--- src/rtl/eth_pcs_block_lock.sv ---
// 10GBASE-R RX block-lock engine: sync-header checking, lock FSM and gearbox slip requests.
// Optional hi-BER monitor is compiled in with `define PCS_BLOCK_LOCK_HI_BER_EN.
module eth_pcs_block_lock #(
  parameter int SH_TH         = 64,
  parameter int SH_INVAL_TH   = 16,
  parameter int SLIP_HOLD     = 2,
  parameter int BER_TIMER_CYC = 19531,
  parameter int BER_TH        = 16
) (
  input  logic       i_clk,
  input  logic       i_rst,
  input  logic       i_sh_valid,
  input  logic [1:0] i_sync,
  output logic       o_slip,
  output logic       o_blk_lock,
  output logic       o_hi_ber
);

  localparam int SH_W   = $clog2(SH_TH + 1);
  localparam int INV_W  = $clog2(SH_INVAL_TH + 1);
  localparam int HOLD_W = (SLIP_HOLD > 0) ? $clog2(SLIP_HOLD + 1) : 1;

  typedef enum logic [1:0] {ST_LOCK_INIT, ST_TEST, ST_SLIP_HOLD} state_t;

  state_t              state_q, state_d;
  logic [SH_W-1:0]     sh_cnt_q, sh_cnt_d, sh_inc;
  logic [INV_W-1:0]    inval_cnt_q, inval_cnt_d, inval_inc;
  logic [HOLD_W-1:0]   hold_cnt_q, hold_cnt_d;
  logic                lock_q, lock_d, slip_q, slip_d;
  logic                hdr_ok, test_ev, slip_ev, win_ev, hold_done;

  assign hdr_ok    = i_sync[1] ^ i_sync[0];
  assign sh_inc    = sh_cnt_q + 1'b1;
  assign inval_inc = inval_cnt_q + 1'b1;
  assign test_ev   = (state_q == ST_TEST) && i_sh_valid;
  // Loss of lock takes priority over a window completing on the same header.
  assign slip_ev   = test_ev && !hdr_ok && (!lock_q || (inval_inc == INV_W'(SH_INVAL_TH)));
  assign win_ev    = test_ev && !slip_ev && (sh_inc == SH_W'(SH_TH));
  assign hold_done = (hold_cnt_q <= HOLD_W'(1));

  always_ff @(posedge i_clk or posedge i_rst) begin
    if (i_rst) begin
      state_q     <= ST_LOCK_INIT;
      sh_cnt_q    <= '0;
      inval_cnt_q <= '0;
      hold_cnt_q  <= '0;
      lock_q      <= 1'b0;
      slip_q      <= 1'b0;
    end else begin
      state_q     <= state_d;
      sh_cnt_q    <= sh_cnt_d;
      inval_cnt_q <= inval_cnt_d;
      hold_cnt_q  <= hold_cnt_d;
      lock_q      <= lock_d;
      slip_q      <= slip_d;
    end
  end

  always_comb begin
    state_d = state_q;
    case (state_q)
      ST_LOCK_INIT: state_d = ST_TEST;
      ST_TEST:      if (slip_ev) state_d = ST_SLIP_HOLD;
      ST_SLIP_HOLD: if (i_sh_valid && hold_done) state_d = ST_TEST;
      default:      state_d = ST_LOCK_INIT;
    endcase
  end

  always_comb begin
    sh_cnt_d    = sh_cnt_q;
    inval_cnt_d = inval_cnt_q;
    hold_cnt_d  = hold_cnt_q;
    lock_d      = lock_q;
    slip_d      = 1'b0;
    case (state_q)
      ST_LOCK_INIT: begin
        sh_cnt_d    = '0;
        inval_cnt_d = '0;
        hold_cnt_d  = '0;
        lock_d      = 1'b0;
      end
      ST_TEST: begin
        if (slip_ev) begin
          slip_d      = 1'b1;
          lock_d      = 1'b0;
          sh_cnt_d    = '0;
          inval_cnt_d = '0;
          hold_cnt_d  = HOLD_W'(SLIP_HOLD);
        end else if (win_ev) begin
          lock_d      = 1'b1;
          sh_cnt_d    = '0;
          inval_cnt_d = '0;
        end else if (test_ev) begin
          sh_cnt_d = sh_inc;
          if (!hdr_ok) inval_cnt_d = inval_inc;
        end
      end
      ST_SLIP_HOLD: begin
        if (i_sh_valid && (hold_cnt_q != '0)) hold_cnt_d = hold_cnt_q - 1'b1;
      end
      default: begin
        sh_cnt_d    = '0;
        inval_cnt_d = '0;
        hold_cnt_d  = '0;
        lock_d      = 1'b0;
      end
    endcase
  end

  assign o_slip     = slip_q;
  assign o_blk_lock = lock_q;

`ifdef PCS_BLOCK_LOCK_HI_BER_EN
  localparam int BT_W = (BER_TIMER_CYC > 1) ? $clog2(BER_TIMER_CYC) : 1;
  localparam int BC_W = $clog2(BER_TH + 1);

  logic [BT_W-1:0] ber_tmr_q, ber_tmr_d;
  logic [BC_W-1:0] ber_cnt_q, ber_cnt_d, ber_nxt;
  logic            hi_ber_q, hi_ber_d, ber_expire, ber_hit;

  always_ff @(posedge i_clk or posedge i_rst) begin
    if (i_rst) begin
      ber_tmr_q <= '0;
      ber_cnt_q <= '0;
      hi_ber_q  <= 1'b0;
    end else begin
      ber_tmr_q <= ber_tmr_d;
      ber_cnt_q <= ber_cnt_d;
      hi_ber_q  <= hi_ber_d;
    end
  end

  // The invalid header arriving on the expiry cycle still belongs to the ending window.
  always_comb begin
    ber_expire = (ber_tmr_q == BT_W'(BER_TIMER_CYC - 1));
    ber_tmr_d  = ber_expire ? '0 : ber_tmr_q + 1'b1;
    ber_hit    = test_ev && !hdr_ok && lock_q;
    ber_nxt    = (ber_hit && (ber_cnt_q != BC_W'(BER_TH))) ? ber_cnt_q + 1'b1 : ber_cnt_q;
    hi_ber_d   = hi_ber_q;
    if (ber_nxt == BC_W'(BER_TH)) hi_ber_d = 1'b1;
    else if (ber_expire)          hi_ber_d = 1'b0;
    ber_cnt_d  = (ber_expire || (slip_ev && lock_q)) ? '0 : ber_nxt;
  end

  assign o_hi_ber = hi_ber_q;
`else
  assign o_hi_ber = 1'b0;
`endif

endmodule

--- config.mk ---
export PLATFORM = ihp-sg13g2
export DESIGN_NAME = eth_pcs_block_lock
export DESIGN_NICKNAME = d
export VERILOG_FILES = /design/src/rtl/eth_pcs_block_lock.sv
export SDC_FILE = /design/constraint.sdc
export NUM_CORES = 1
export LEC_CHECK = 0
export BUFFER_PORTS_ARGS = -buffer_cell sg13g2_buf_2
export CAP_MARGIN = 10
export CORE_MARGIN = 18
export CORE_UTILIZATION = 45
export CTS_BUF_LIST = sg13g2_buf_8
export CTS_CLUSTER_DIAMETER = 50
export DETAILED_ROUTE_END_ITERATION = 8
export HOLD_SLACK_MARGIN = 0.15
export PLACE_DENSITY = 0.66
export SETUP_SLACK_MARGIN = 0.3
export SYNTH_ARGS = -nofsm -noshare
export SYNTH_HDL_FRONTEND = slang
export SYNTH_SLANG_ARGS = --single-unit
--- constraint.sdc ---
create_clock -name i_clk -period 1.1 [get_ports i_clk]
set_input_delay 0.11 -clock i_clk [delete_from_list [all_inputs] [get_ports i_clk]]
set_output_delay 0.11 -clock i_clk [all_outputs]
set_load 0.03 [all_outputs]
--- ihp-sg13g2_excerpts/config.mk ---
# Excerpt of ihp-sg13g2/config.mk
# The design's config.mk overrides what is set with ?=.
export DONT_USE_CELLS += \
sg13g2_lgcp_1 \
sg13g2_sighold \
sg13g2_slgcp_1 \
sg13g2_dfrbp_2
export MIN_ROUTING_LAYER    ?= Metal2
export MAX_ROUTING_LAYER    ?= Metal5
--- ihp-sg13g2_excerpts/tech.lef ---
# Excerpt of ihp-sg13g2/lef/sg13g2_tech.lef
LAYER Metal2
  TYPE ROUTING ;
  DIRECTION VERTICAL ;
  PITCH 0.48 ;
  WIDTH 0.20 ;
END Metal2
LAYER Metal3
  TYPE ROUTING ;
  DIRECTION HORIZONTAL ;
  PITCH 0.42 ;
  WIDTH 0.20 ;
END Metal3
LAYER Metal4
  TYPE ROUTING ;
  DIRECTION VERTICAL ;
  PITCH 0.48 ;
  WIDTH 0.20 ;
END Metal4
LAYER Metal5
  TYPE ROUTING ;
  DIRECTION HORIZONTAL ;
  PITCH 0.42 ;
  WIDTH 0.20 ;
END Metal5
# Excerpt of ihp-sg13g2/lef/sg13g2_stdcell.lef
SITE CoreSite
  CLASS CORE ;
  SIZE 0.48 BY 3.78 ;
END CoreSite
--- ihp-sg13g2_excerpts/setRC.tcl ---
# Excerpt of ihp-sg13g2/setRC.tcl
# kohm/um and pF/um, for estimates until the routed wires are extracted.
set_layer_rc -layer Metal2 -resistance 2.53519E-03 -capacitance 1.69121E-04
set_layer_rc -layer Metal3 -resistance 1.54329E-03 -capacitance 1.82832E-04
set_layer_rc -layer Metal4 -resistance 6.31424E-04 -capacitance 1.66454E-04
set_layer_rc -layer Metal5 -resistance 6.84051E-04 -capacitance 8.57431E-05
set_wire_rc -signal -resistance 2.07259E-03 -capacitance 1.73072E-04
set_wire_rc -clock -resistance 2.48603E-03 -capacitance 1.44812E-04
--- ihp-sg13g2_excerpts/cells.lib ---
/* Excerpt of the cell library that the flow read, with its values unchanged. Cells: for some kinds
   of gate, the type with the most instances after synthesis (run 1). Some cells of the worst setup
   path after synthesis (run 1) are included. Some of that path's arcs have their delay table, in
   full. Of an arc's conditions, only those that set its delay on the path are kept. Further tables
   are examples, with their first few index points only. Everything else is left out. */
/* ihp-sg13g2/lib/sg13g2_stdcell_typ_1p20V_25C.lib */
library (sg13g2_stdcell_typ_1p20V_25C) {
  delay_model : table_lookup;
  capacitive_load_unit (1,pf);
  leakage_power_unit : "1pW";
  time_unit : "1ns";
  voltage_unit : "1V";
  nom_temperature : 25;
  nom_voltage : 1.2;
  operating_conditions (sg13g2_stdcell_typ_1p20V_25C) {
    process : 1;
    temperature : 25;
    voltage : 1.2;
  }
  lu_table_template (TIMING_DELAY_7x7ds1) {
    variable_1 : input_net_transition;
    variable_2 : total_output_net_capacitance;
  }
  power_lut_template (passive_POWER_7x1ds1) {
    variable_1 : input_transition_time;
  }
  cell (sg13g2_a21o_1) {
    area : 12.7008;
    cell_leakage_power : 158.296;
    pin (X) {
      direction : "output";
      function : "((A1*A2)+B1)";
      max_capacitance : 0.3;
      timing () {
        related_pin : "A2";
        timing_sense : positive_unate;
        timing_type : combinational;
        when : "!B1";
        cell_fall (TIMING_DELAY_7x7ds1) {
          index_1 ("0.0186, 0.0966, 0.174, 0.3294, 0.6408, 1.263, 2.5074");
          index_2 ("0.001, 0.0234, 0.039, 0.0648, 0.108, 0.18, 0.3");
          values ( \
            "0.100553, 0.165033, 0.201213, 0.259171, 0.355489, 0.515701, 0.782203", \
            "0.131804, 0.196942, 0.23306, 0.291116, 0.387456, 0.548023, 0.814058", \
            "0.153553, 0.220067, 0.256482, 0.31468, 0.411171, 0.57123, 0.837844", \
            "0.18601, 0.25557, 0.292401, 0.350942, 0.447564, 0.607951, 0.87445", \
            "0.229472, 0.306266, 0.343796, 0.40263, 0.499519, 0.660145, 0.926723", \
            "0.282862, 0.371853, 0.412092, 0.472445, 0.56862, 0.728643, 0.996356", \
            "0.351107, 0.459021, 0.503041, 0.567354, 0.664991, 0.826321, 1.09324" \
          );
        }
      }
    }
    pin (A1) {
      direction : "input";
      capacitance : 0.00271758;
    }
    pin (A2) {
      direction : "input";
      capacitance : 0.00280734;
    }
    pin (B1) {
      direction : "input";
      capacitance : 0.00263163;
    }
  }
  cell (sg13g2_and3_1) {
    area : 12.7008;
    pin (X) {
      direction : "output";
      function : "(A*B*C)";
      max_capacitance : 0.3;
      timing () {
        related_pin : "B";
        timing_sense : positive_unate;
        timing_type : combinational;
        cell_rise (TIMING_DELAY_7x7ds1) {
          index_1 ("0.0186, 0.0966, 0.174, 0.3294, 0.6408, 1.263, 2.5074");
          index_2 ("0.001, 0.0234, 0.039, 0.0648, 0.108, 0.18, 0.3");
          values ( \
            "0.0991048, 0.174572, 0.218677, 0.290269, 0.409874, 0.608918, 0.940411", \
            "0.129781, 0.205969, 0.250111, 0.321909, 0.441341, 0.640349, 0.971786", \
            "0.152556, 0.230409, 0.27465, 0.346648, 0.466386, 0.665333, 0.997062", \
            "0.186527, 0.267492, 0.311633, 0.383739, 0.503387, 0.701837, 1.03332", \
            "0.234867, 0.322889, 0.367178, 0.438386, 0.558913, 0.758174, 1.09012", \
            "0.300565, 0.402416, 0.448567, 0.520572, 0.640538, 0.838875, 1.17102", \
            "0.391261, 0.51569, 0.567002, 0.641074, 0.761564, 0.960369, 1.2917" \
          );
        }
      }
    }
    pin (A) {
      direction : "input";
      capacitance : 0.00253572;
    }
    pin (B) {
      direction : "input";
      capacitance : 0.00251441;
    }
    pin (C) {
      direction : "input";
      capacitance : 0.00252248;
    }
  }
  cell (sg13g2_buf_4) {
    area : 14.5152;
    pin (X) {
      direction : "output";
      function : "A";
      max_capacitance : 1.2;
      timing () {
        related_pin : "A";
        timing_sense : positive_unate;
        timing_type : combinational;
        cell_rise (TIMING_DELAY_7x7ds1) {
          index_1 ("0.0186, 0.0966, 0.174, 0.3294, 0.6408, 1.263, 2.5074");
          index_2 ("0.001, 0.0936, 0.156, 0.2592, 0.432, 0.72, 1.2");
          values ( \
            "0.0708627, 0.146472, 0.190494, 0.262318, 0.382614, 0.582578, 0.915767", \
            "0.112562, 0.189354, 0.233147, 0.305124, 0.425221, 0.625319, 0.958699", \
            "0.142069, 0.221334, 0.264958, 0.336668, 0.456993, 0.657009, 0.989728", \
            "0.186016, 0.270647, 0.313167, 0.384914, 0.504516, 0.704125, 1.03711", \
            "0.250398, 0.343617, 0.387176, 0.458528, 0.576566, 0.774763, 1.10751", \
            "0.343592, 0.452729, 0.497676, 0.567669, 0.685707, 0.882699, 1.21466", \
            "0.476174, 0.609273, 0.659483, 0.731131, 0.84833, 1.04444, 1.3752" \
          );
        }
      }
    }
    pin (A) {
      direction : "input";
      capacitance : 0.00370215;
    }
  }
  cell (sg13g2_dfrbpq_1) {
    area : 48.9888;
    cell_leakage_power : 510.516;
    pin (Q) {
      direction : "output";
      function : "IQ";
      max_capacitance : 0.3;
    }
    pin (CLK) {
      direction : "input";
      capacitance : 0.00276968;
      internal_power () {
        rise_power (passive_POWER_7x1ds1) {
          index_1 ("0.0186, 0.0966");
          values ( \
            "0.0110468, 0.0106605" \
          );
        }
      }
    }
    pin (D) {
      direction : "input";
      capacitance : 0.00141962;
    }
    pin (RESET_B) {
      direction : "input";
      capacitance : 0.00508666;
    }
    ff (IQ,IQN) {
      clear : "RESET_B'";
      clocked_on : "CLK";
      next_state : "D";
    }
  }
  cell (sg13g2_inv_1) {
    area : 5.4432;
    cell_leakage_power : 63.0032;
    pin (Y) {
      direction : "output";
      function : "!(A)";
      max_capacitance : 0.3;
    }
    pin (A) {
      direction : "input";
      capacitance : 0.00286745;
    }
  }
  cell (sg13g2_o21ai_1) {
    area : 9.072;
    cell_leakage_power : 126.64;
    pin (Y) {
      direction : "output";
      function : "!((A1+A2)*B1)";
      max_capacitance : 0.3;
    }
    pin (A1) {
      direction : "input";
      capacitance : 0.00337155;
    }
    pin (A2) {
      direction : "input";
      capacitance : 0.0033406;
    }
    pin (B1) {
      direction : "input";
      capacitance : 0.00320963;
    }
  }
}
Word-level counts from Yosys, hierarchy flattened
Index checks and enable logic that the tools add are counted.

storage, ports and cells
  register bits after elaboration = 18
  input port bits = 5
  output and inout bits = 3

operators by class
  $add $sub $neg = 3
  magnitude comparators = 1
  eq/ne operators = 10
  mux-type cells = 19
  bitwise gates (word level) = 2
  reductions and logical operators = 18

operator list
  cell                                                                              count
  7-bit two-way mux                                                                 3
  5-bit two-way mux                                                                 4
  7-bit one-hot mux with 2 select lines                                             1
  5-bit one-hot mux with 2 select lines                                             1
  4-bit != test, second input constant                                              2
  2-bit AND reduction                                                               4
  7-bit by 1-bit adder with 7-bit output, second input constant                     1
  7-bit equality test, second input constant                                        1
  1-bit logical AND                                                                 7
  2-bit two-way mux                                                                 3
  2-bit != test, second input constant                                              3
  2-bit one-hot mux with 3 select lines                                             1
  5-bit by 1-bit adder with 5-bit output, second input constant                     1
  5-bit equality test, second input constant                                        1
  1-bit two-way mux                                                                 4
  2-bit one-hot mux with 2 select lines                                             1
  1-bit zero test                                                                   3
  3-bit != test, second input constant                                              1
  3-bit AND reduction                                                               1
  2-bit by 1-bit equality test with 1-bit output, second input constant             1
  2-bit equality test, second input constant                                        1
  2-bit by 1-bit less-or-equal comparator with 1-bit output, second input constant  1
  2-bit zero test                                                                   1
  1-bit one-hot mux with 2 select lines                                             1
  other kinds (5)                                                                   5

Depth between registers and ports, before layout
Gate-level depths: netlist (run 1).

  depth in word-level cells = 10
  depth in mapped cells = 7
  mapped depth without buffers = 5

Worst setup path before layout (run 1)
No wires, ideal clock.

  kind = register to register
  from = register state_q[0]
  to = register sh_cnt_q[4]
  library setup time = 0.119 ns
  arrival = 0.918 ns
  required time = 0.981 ns
  path slack = 0.063 ns
  stages on the path, launching flop included = 8
  buffers on the path = 2
  period minus slack after synthesis = 1.037 ns
  path through = dfrbpq_1 > nor2b_2 > and3_1 > buf_4 > a21o_2 > buf_8 > o21ai_1 > a21o_1

on the way
  longest elaborated chain between the ends = 10

ends and longest elaborated chain
  element                                         RTL line  RTL
  start: declaration                              25        state_t state_q, state_d;
  start signal: assignment                        50        state_q <= state_d;
  2-bit by 1-bit equality test with 1-bit output  35, 75
  1-bit logical AND                               35        assign test_ev = (state_q == ST_TEST) && i_sh_valid;
  1-bit logical AND (2 in a row)                  37        assign slip_ev = test_ev && !hdr_ok && (!lock_q || (inval_inc == INV_W'(SH_INVAL_TH)));
  1-bit zero test                                 38        assign win_ev = test_ev && !slip_ev && (sh_inc == SH_W'(SH_TH));
  1-bit logical AND (2 in a row)                  38
  7-bit two-way mux                               89        end else if (win_ev) begin
  7-bit two-way mux                               83        if (slip_ev) begin
  7-bit one-hot mux with 2 select lines           75        case (state_q)
  end signal: assignment                          51        sh_cnt_q <= sh_cnt_d;
  end: declaration                                26        logic [SH_W-1:0] sh_cnt_q, sh_cnt_d, sh_inc;

Parallel ways exist; a longest one is shown, timed or not.
A chain may end at the register's enable or synchronous reset.

Worst setup path in the final report (run 1)
  from = register inval_cnt_q[3]
  to = register sh_cnt_q[1]

on the way
  longest elaborated chain between the ends = 10

ends and longest elaborated chain
  element                                     RTL line  RTL
  start: declaration                          27        logic [INV_W-1:0] inval_cnt_q, inval_cnt_d, inval_inc;
  start signal: assignment                    52        inval_cnt_q <= inval_cnt_d;
  5-bit by 1-bit adder with 5-bit output (*)  34        assign inval_inc = inval_cnt_q + 1'b1;
  5-bit equality test (*)                     37
  1-bit logical OR (*)                        37
  1-bit logical AND (*)                       37
  1-bit zero test                             38
  1-bit logical AND (2 in a row)              38
  7-bit two-way mux                           89
  7-bit two-way mux                           83
  7-bit one-hot mux with 2 select lines       75

Mark *: on every way between the ends. The rest lies on a longest branch, timed or not.

Cells and area after synthesis (run 1), for the excerpt's cell types
cells by type
  cell type         count  area of all instances (sq um)
  dfrbpq_1          18     881.8
  o21ai_1           15     136.1
  a21o_1            11     139.7
  inv_1             9      49.0
  buf_4             1      14.5
  and3_1            1      12.7
  other types (22)  55     542.4
  total             110    1,776.2

Slew, load and delay along the worst setup path after synthesis (run 1)
No wires, ideal clock.

launch
  kind = register to register
  clock arrival at the launching flip-flop = 0.0000 ns

arc by arc
  cell type  arc     edge in and out  slew at the input (ns)  fanout  output load (pF)  cell delay (ns)
  dfrbpq_1   CLK->Q  rise->rise       0.0000                  5       0.0142            0.1858
  nor2b_2    B_N->Y  rise->rise       0.0679                  5       0.0155            0.1456
  and3_1     B->X    rise->rise       0.0876                  1       0.0039            0.1360
  buf_4      A->X    rise->rise       0.0362                  6       0.0210            0.0967
  a21o_2     A1->X   rise->rise       0.0388                  1       0.0087            0.1092
  buf_8      A->X    rise->rise       0.0388                  7       0.0224            0.0741
  o21ai_1    A1->Y   rise->fall       0.0256                  1       0.0028            0.0563
  a21o_1     A2->X   fall->fall       0.0501                  1       0.0014            0.1144

end of the path
  arrival = 0.9180 ns
  required time = 0.9811 ns
  path slack = 0.0631 ns

==> metrics.yaml, run 1 <==
outcome: "finished with violations"
violations: "negative setup slack"
totalWireLength_mm: 3.27
routed_via_density: 6.27
drc: 0
fin_crit_sh: 1.00
slew_headroom: 0.911
initial_core_util: 0.471
clk_latency_ps: 140
clk_path_buf_depth: 2
synth_area_per_cell_um2: 16.1
drive_above_1_share: 0.240
cts.htree.levels: 2
numCtsBuffers: 5
layout_common_cells: "buf_1 (22), o21ai_1 (15), a21o_1 (11), buf_2 (11), inv_1 (10)"
detail_route.wl_per_cell_um: 22.4
die_area_um2: 9770
yosys_register_bits: 18
num_io_pins: 8
report.final.slew_viol_count: 0
path_common_cell: "o21ai_1"
hpwl_mm: 2.02
dpl-instance-area_um2: 1860
p_switching_w: 0.000698
num-nets-final: 151
grt_start_max_net_pins: 9
worst_slew_pin_slew_ps: 222
clkPwrFrac: 0.203
synth_top_cell_by_area: "dfrbpq_1"
synth_area_leaders: "dfrbpq_1 (50%), a21o_1 (7.9%), o21ai_1 (7.7%)"
finalHoldViolCount: 0
p_leak_nw: 113
syn-instance-count: 110
p_comb_frac: 0.274
yosys_warnings: 1
vias: 916
drtAntennaViolNets: 0
gp_congestion: 0.451
layout_setup_ws_ps: -3.71
crit_chain: "nand4_1 -> o21ai_1 -> a21o_2 -> o21ai_1 -> a21o_1"
grt_pass1_wl_mm: 4.93
path_clk_slew_ps: 30
worst_setup_path_start_kind: "flip-flop"
synth_top_area_frac: 0.496
die_h_um: 98.8
final_common_cell: "buf_1"
antenna_cells: 0
portBuffers: 6
synthToLayoutAreaGrowth_pct: 21.8
first_global_vias: 869
peakVddDrop_mv: 18.9
drt_first_iter_violations: 58
drv_fanout: 0
seq_area_frac_synth: 0.496
core_um2: 3770
setup_viol: 1
cts_sinks: 18
firstDrtPassIters: 4
fp-row-count: 16
ys_types: 28
max_freq_mhz: 906
p_int_w: 0.00188
fin_area_um2: 2160
hold_path_class: "input port to flip-flop"
die_x_um: 98.8
power.density_nw_per_um2: 1190
p_seq_frac: 0.523
cp_slowest_stage_delay_ps: 230
drv_cap: 0
pre_cts_slack_ps: 32.1
rsz0062_at_grt: "true"
track_usage: 0.0467
cts_tree: "done"
gr-total-overflow: 0
hold_slack_ps: 205
antenna_found_initial: 0
worst_clock_skew_ps: 3.12
fin_crit_ps: 1100
worstPathMaxFanout: 7
total_power_w: 0.00258
root_buffer: "buf_8"
num_tap_cells: 0
critical_path.slowest_cell: "o21ai_1"
final_core_util: 0.573
swShare: 0.271
netlist_area_um2: 1780
critPathKind: "flip-flop to flip-flop"
critPathArrivalTime_ps: 1130
endpoint_kind: "flip-flop"
synth_nets: 115
required_ps: 1120
fillers: 207
-- worst max-delay path: cells and delay by family (launching register included) --
family / cells / cell delay (ps)
flops: 1 / 180
compound gates: 4 / 660
simple gates: 1 / 140
-- timing repair --
item | in CTS | in global routing
hold endpoints to repair | 0 | 0
pin swaps | 9 | 8
hold buffers | 0 | 0
setup buffers | 11 | 7
resized for setup | 5 | 7
endpoints found under the setup margin | 18 | 18
-- synth_stat cells, drive strengths merged --
master / count
nand3: 5
and4: 1
nand4: 2
tielo: 1
inv: 9
or2: 1
nand2b: 5
and2: 2
nor2: 3
nand2: 8
nor4: 4
a21o: 12
nor2b: 4
and3: 1
dfrbpq: 18
nor3: 1
xnor2: 1
o21ai: 15
a22oi: 3
or4: 2
buf: 4
a21oi: 8
-- final timing paths --
check / startpoint / end / slack (ps) / cells after the start
min in group asynchronous: i_rst / o_blk_lock / 280 / 2
setup reg to reg: inval_cnt_q[3] / sh_cnt_q[1] / -4 / 5
setup / recovery: inval_cnt_q[3] / sh_cnt_q[1] / -4 / 5
hold reg to reg: sh_cnt_q[6] / sh_cnt_q[6] / 280 / 1
hold / removal: i_sh_valid / sh_cnt_q[0] / 210 / 3
max in group asynchronous: i_rst / hold_cnt_q[0] / 570 / 3
-- power by group through the flow --
stage	Combinational [W]	Sequential [W]	Clock (W)
floorplan	0.000434	0.00134	0
global placement	0.000524	0.00134	0
detailed placement	0.000519	0.00135	0
CTS	0.000615	0.00133	0.000527
global route	0.000783	0.00137	0.000559
finish	0.000707	0.00135	0.000523
-- kinds of logic after synthesis --
| family | count (synthesis) | synth area share |
|---|---|---|
| AO/OA/AOI/OAI | 38 | 0.226 |
| flip-flops | 18 | 0.496 |
| buffers and inverters | 13 | 0.0582 |
| XOR/XNOR | 1 | 0.00817 |
| other | 1 | 0.00409 |
| AND/OR/NAND/NOR | 39 | 0.207 |
-- registers in the layout, indices dropped and copies added, names as in the netlist --
signal / cells
hold_cnt_q: 2
inval_cnt_q: 5
o_blk_lock: 1
o_slip: 1
sh_cnt_q: 7
state_q: 2
-- area by class of cell --
class | count | area [um2] | share of cell area
sequential | 18 | 898 | 0.415
multi-input combinational | 78 | 818 | 0.378
timing repair buffer | 33 | 259 | 0.120
clock buffer | 5 | 118 | 0.0545
inverter | 9 | 50.8 | 0.0235
clock inverter | 2 | 10.9 | 0.00503
tie | 1 | 7.26 | 0.00336
-- routing by layer --
| metal | track usage | vias up | wire length [um] | share of wire |
|---|---|---|---|---|
| Metal5 | 0 | - | 4 | 0.0012 |
| Metal4 | 0.00103 | 2 | 52 | 0.016 |
| Metal3 | 0.0675 | 19 | 1300 | 0.40 |
| Metal2 | 0.126 | 420 | 1910 | 0.58 |
| Metal1 | - | 475 | - | - |
-- through the flow --
step / cells / setup TNS [ps]
global route: 146 / -447
CTS: 139 / 0
global placement: 121 / 0
detailed placement: 121 / 0
floorplan: 110 / 0
finish: 146 / -3.71
No activity file was read; power rests on OpenSTA's default activity.
==> run 2, diff against run 1 <==
Settings changed: PLACE_DENSITY 0.66 to 0.67.
==> run 2 against run 1 <==
Worst setup slack better by 70 ps. Non-clock buffer count rose by 3. The run now ends clean. Combinational power rose by 7.5%. Hold slack worse by 1.0 ps. Count of clock-buffer cells in the layout unchanged. Sequential cell count did not move. Clock skew shrank 1.0 ps. Global-route usage increased by 0.61 points. Critical endpoint is now sh_cnt_q[2].
==> metrics.yaml, run 2 (synthesized netlist as in run 1, its figures left out) <==
outcome: "completed"
antenna_found_initial: 0  # unchanged
num_io_pins: 8  # unchanged
worst_setup_path_start_kind: "flip-flop"
endpoint_kind: "flip-flop"
crit_chain: "nand4_1 -> o21ai_1 -> a21oi_2 -> a21o_1 -> a21o_1"
first_global_vias: 895  # +3.0%
grt_pass1_wl_mm: 5.41  # +9.6%
p_switching_w: 0.000707  # +1.2%
portBuffers: 6  # unchanged
critical_path.slowest_cell: "o21ai_1"
total_power_w: 0.00261  # +1.3%
totalWireLength_mm: 3.39  # +3.7%
layout_setup_ws_ps: 66.7  # +70.4 ps
worst_clock_skew_ps: 2.12  # -0.998 ps
clk_path_buf_depth: 2  # unchanged
grt_most_used_layer: "Metal2"
num-nets-final: 154  # +2.0%
gr-total-overflow: 0  # unchanged
antenna_cells: 0  # unchanged
cts.htree.levels: 2  # unchanged
routed_via_density: 6.50  # +3.6%
cp_slowest_stage_delay_ps: 190  # -40 ps
drv_fanout: 0  # unchanged
grt_use_metal3: 0.0705  # +0.00307
die_area_um2: 9770  # unchanged
regMostFlops: "sh_cnt_q"
largest_register_ffs: 7  # unchanged
hold_path_class: "input port to flip-flop"
p_int_w: 0.00190  # +1.4%
clkPwrFrac: 0.199  # -0.004
path_clk_slew_ps: 30  # about the same
cts_sinks: 18  # unchanged
slew_headroom: 0.897  # -0.0140
drive_above_1_share: 0.260  # +0.0203
p_comb_frac: 0.291  # +0.017
drc: 0  # unchanged
peakVddDrop_mv: 12.2  # -35%
worst_slew_pin_slew_ps: 257  # +35.1 ps
critPathArrivalTime_ps: 1060  # -70 ps
numCtsBuffers: 5  # unchanged
cts_hold_buf: 0  # unchanged
p_leak_nw: 111  # -1.7%
use_metal4: 0  # -0.00103
layout_common_cells: "buf_1 (23), o21ai_1 (15), buf_2 (12)"
path_common_cell: "a21o_1"
die_x_um: 98.8  # unchanged
required_ps: 1120  # about the same
critPathKind: "flip-flop to flip-flop"
reg.largest.list: "sh_cnt_q (7), inval_cnt_q (5)"
root_buffer: "buf_8"
finalHoldViolCount: 0  # unchanged
detail_route.wl_per_cell_um: 22.6  # +0.94%
drv_cap: 0  # unchanged
power.density_nw_per_um2: 1190  # -0.43%
pre_cts_slack_ps: 35.6  # +3.45 ps
fp-row-count: 16  # unchanged
fin_crit_ps: 1030  # -70.4 ps
die_h_um: 98.8  # unchanged
core_um2: 3770  # unchanged
setup_viol: 0  # -1
rsz0062_at_grt: "true"
num_tap_cells: 0  # unchanged
drtAntennaViolNets: 0  # unchanged
drt_first_iter_violations: 101  # +74%
p_seq_frac: 0.509  # -0.014
grt_use_metal2: 0.152  # +0.0253
grt_start_max_net_pins: 9  # unchanged
track_usage: 0.0528  # +0.00608
max_freq_mhz: 968  # +6.8%
report.final.slew_viol_count: 0  # unchanged
vias: 975  # +6.4%
initial_core_util: 0.471  # unchanged
clk_latency_ps: 140  # about the same
synthToLayoutAreaGrowth_pct: 23.9
hpwl_mm: 2.14  # +6.1%
gp_congestion: 0.471  # +4.4%
fin_crit_sh: 0.939  # -0.0640
firstDrtPassIters: 4  # unchanged
cts_tree: "done"
final_common_cell: "buf_1"
swShare: 0.271  # -0.000319
worstPathMaxFanout: 5  # -2
[run 2: cell count changes in the layout (fill, tap and decap cells not counted), sizes merged]
cell,change
buf,+3
inv,+1
[run 2: power by group through the flow]
stage / clock network [W] / logic (W) / registers, W
2_1_floorplan: 0 / 0.000434 / 0.00134
3_3_place_gp: 0 / 0.000510 / 0.00135
3_5_place_dp: 0 / 0.000521 / 0.00136
4_1_cts: 0.000530 / 0.000655 / 0.00133
5_1_grt: 0.000561 / 0.000837 / 0.00135
6_report: 0.000521 / 0.000760 / 0.00133
[run 2: worst paths after layout]
path / from / endpoint / slack, ps / cells after the start
worst max-delay path: inval_cnt_q[0] / sh_cnt_q[2] / 70 / 5
min in group asynchronous: i_rst / inval_cnt_q[2] / 230 / 2
worst min-delay path: i_sh_valid / sh_cnt_q[0] / 200 / 3
worst max register to register: inval_cnt_q[0] / sh_cnt_q[2] / 70 / 5
worst min register to register: inval_cnt_q[4] / inval_cnt_q[4] / 270 / 2
max in group asynchronous: i_rst / hold_cnt_q[1] / 540 / 3
[run 2: layout make-up]
cell class                 instances  area (um2)
multi-input combinational         78         818
fill                             208        1570
tie                                1        7.26
inverter                           9        50.8
timing repair buffer              36         290
clock buffer                       5         118
clock inverter                     3        16.3
sequential                        18         900
[run 2: through the flow]
| step | util | cells | TNS, ps | hold WS (ps) | cell area (um2) |
|---|---|---|---|---|---|
| 6_report | 0.583 | 150 | 0 | 204 | 2200 |
| 5_1_grt | 0.583 | 150 | -65.0 | 231 | 2200 |
| 2_1_floorplan | - | 110 | 0 | 247 | 1800 |
| 3_3_place_gp | 0.491 | 121 | 0 | 263 | 1850 |
| 4_1_cts | 0.562 | 144 | 0 | 202 | 2120 |
| 3_5_place_dp | 0.491 | 121 | 0 | 260 | 1850 |
[run 2: repair_timing]
action | in CTS | in global routing
setup endpoints to repair | 18 | 18
pin swaps | 8 | 11
setup buffers | 15 | 6
resized for setup | 4 | 12
[run 2: layer usage]
metal	routed length (um)	up-vias
Metal1	-	483
Metal3	1280	44
Metal2	1870	448
Metal5	0	-
Metal4	234	0
[run 2: worst max-delay path, delay by kind of cell (launching register included)]
| family | cells | cell delay (ps) |
|---|---|---|
| AOI/OAI and AO/OA | 4 | 590 |
| DFF | 1 | 180 |
| and+or+nand+nor | 1 | 150 |
==> run 3, diff against run 2 <==
Settings changed: REMOVE_ABC_BUFFERS set to 1, SETUP_SLACK_MARGIN 0.3 to 0.4.
==> run 3 against run 2 <==
Count of clock-buffer cells in the layout unchanged. Final cell count up 5.3%. Power up 0.24%. Via count up 2.6%. Utilization up 2.3 points. Wire length up 2.6%. Sequential cell count unchanged. Global-route usage up 0.25 points. Largest cell class unchanged. Highest routed layer unchanged.
==> metrics.yaml, run 3 (synthesized netlist as in run 1, its figures left out) <==
outcome: "completed"
dpl-instance-area_um2: 1890  # +1.7%
worstPathMaxFanout: 2  # -3
num-nets-final: 163  # +5.8%
worst_clock_skew_ps: 2.57  # +0.455 ps
num_tap_cells: 0  # unchanged
antenna_found_initial: 0  # unchanged
detail_route.wl_per_cell_um: 22.0  # -2.6%
regMostFlops: "sh_cnt_q"
path_common_cell: "buf_1"
critical_path.slowest_cell: "dfrbpq_1"
drive_above_1_share: 0.241  # -0.0195
crit_family: "buffers and inverters"
max_freq_mhz: 935  # -3.4%
fin_crit_ps: 1070  # +36.4 ps
clk_latency_ps: 140  # about the same
power.density_nw_per_um2: 1140  # -3.6%
crit_start: "inval_cnt_q[3]"
p_leak_nw: 108  # -3.0%
largest_register_ffs: 7  # unchanged
numCtsBuffers: 5  # unchanged
report.final.slew_viol_count: 0  # unchanged
fin_area_um2: 2290  # +4.0%
portBuffers: 6  # unchanged
cts.htree.levels: 2  # unchanged
cp_slowest_stage_delay_ps: 180  # about the same
critPathKind: "flip-flop to flip-flop"
drt_first_iter_violations: 62  # -39%
wl_metal2_mm: 1.89  # +0.75%
required_ps: 1120  # about the same
root_buffer: "buf_8"
first_global_vias: 990  # +11%
instances_no_fill: 158  # +5.3%
worst_slew_pin_slew_ps: 230  # -27.0 ps
reg.largest.list: "sh_cnt_q (7), inval_cnt_q (5)"
placed_cells: 127  # +5.0%
die_h_um: 98.8  # unchanged
hold_path_class: "input port to flip-flop"
wl_metal4_um: 266  # +14%
cts_sinks: 18  # unchanged
routed_via_density: 6.33  # -2.6%
fp-row-count: 16  # unchanged
num_io_pins: 8  # unchanged
core_um2: 3770  # unchanged
setup_viol: 0  # unchanged
synthToLayoutAreaGrowth_pct: 28.8
endpoint_kind: "flip-flop"
die_x_um: 98.8  # unchanged
die_area_um2: 9770  # unchanged
critPathArrivalTime_ps: 1090  # +30 ps
finalHoldViolCount: 0  # unchanged
vias: 1000  # +2.6%
crit_chain: "nand4_1 -> buf_1 -> buf_1 -> buf_1 -> buf_1 -> buf_1 -> buf_1 -> nand2_1 -> a21o_1 -> a21oi_1"
drv_cap: 0  # unchanged
grt_pass1_wl_mm: 5.80  # +7.3%
hp-start: "i_sh_valid"
gp_congestion: 0.470  # -0.13%
rsz0062_at_grt: "true"
r2r-start: "inval_cnt_q[3]"
peakVddDrop_mv: 11.5  # -5.7%
fillers: 197  # -5.3%
cts_tree: "done"
fin_crit_sh: 0.972  # +0.0331
clk_path_buf_depth: 2  # unchanged
grt_start_max_net_pins: 9  # unchanged
firstDrtPassIters: 4  # unchanged
path_buf_inv: 6  # +6
track_usage: 0.0553  # +0.00254
drtAntennaViolNets: 0  # unchanged
path_clk_slew_ps: 30  # about the same
antenna_cells: 0  # unchanged
layout_common_cells: "buf_1 (30), o21ai_1 (15), dfrbpq_1 (12), buf_2 (12), a21o_1 (11)"
initial_core_util: 0.471  # unchanged
hpwl_mm: 2.05  # -4.2%
gr-total-overflow: 0  # unchanged
totalWireLength_mm: 3.47  # +2.6%
slew_headroom: 0.908  # +0.0108
wl_metal3_mm: 1.32  # +3.3%
final_common_cell: "buf_1"
drc: 0  # unchanged
drv_fanout: 0  # unchanged
worst_setup_path_start_kind: "flip-flop"
==> run 3: tightest hold or removal path, delay by kind of cell <==
| family | cells | cell delay, ps |
|---|---|---|
| buffers and inverters | 1 | 100 |
| and+or+nand+nor | 1 | 60 |
| AOI/OAI and AO/OA | 1 | 40 |
==> run 3: what timing repair did <==
action                                  CTS  global route
endpoints found under the setup margin   18            18
hold buffers                              0             0
hold endpoints to repair                  0             0
gates cloned                              0             0
gates resized for setup                  10            13
pin swaps                                20            19
setup buffers                            21             3
==> run 3: cell type report <==
type	instances	area [um2]	share of cell area
Timing Repair Buffer	45	388	0.170
Inverter	9	50.8	0.0222
Tie cell	1	7.26	0.00317
Clock inverter	2	10.9	0.00476
Multi-Input combinational cell	78	820	0.358
Sequential cell	18	893	0.390
Clock buffer	5	118	0.0515
==> run 3: path summary, 6_finish.rpt <==
kind,endpoint,slack [ps],depth (start not counted)
max,inval_cnt_q[4],30,10
min reg2reg,inval_cnt_q[4],270,2
max in group asynchronous,inval_cnt_q[0],570,3
min,sh_cnt_q[0],210,3
min in group asynchronous,sh_cnt_q[1],230,2
max reg2reg,inval_cnt_q[4],30,10
==> run 3: metal layers <==
layer,global-route usage,up-vias,share of wire
Metal1,-,498,-
Metal2,0.158,454,0.54
Metal3,0.0744,48,0.38
Metal4,0,0,0.077
Metal5,0,-,0
==> run 3: power breakdown <==
group / switching, W / internal (W)
logic: 0.000426 / 0.000366
registers: 0.0000987 / 0.00121
clock network: 0.000177 / 0.000340
==> run 3: metrics by stage <==
stage                     hold WS (ps)   util  power [W]  setup slack, ps  setup TNS (ps)
after CTS                          190  0.584    0.00251             77.3               0
after detailed placement           264  0.500    0.00188             17.7               0
after floorplan                    213      -    0.00170              104               0
final                              211  0.606    0.00262             30.3               0
after global routing               234  0.606    0.00275            -60.1           -75.9
after global placement             264  0.500    0.00187             53.8               0
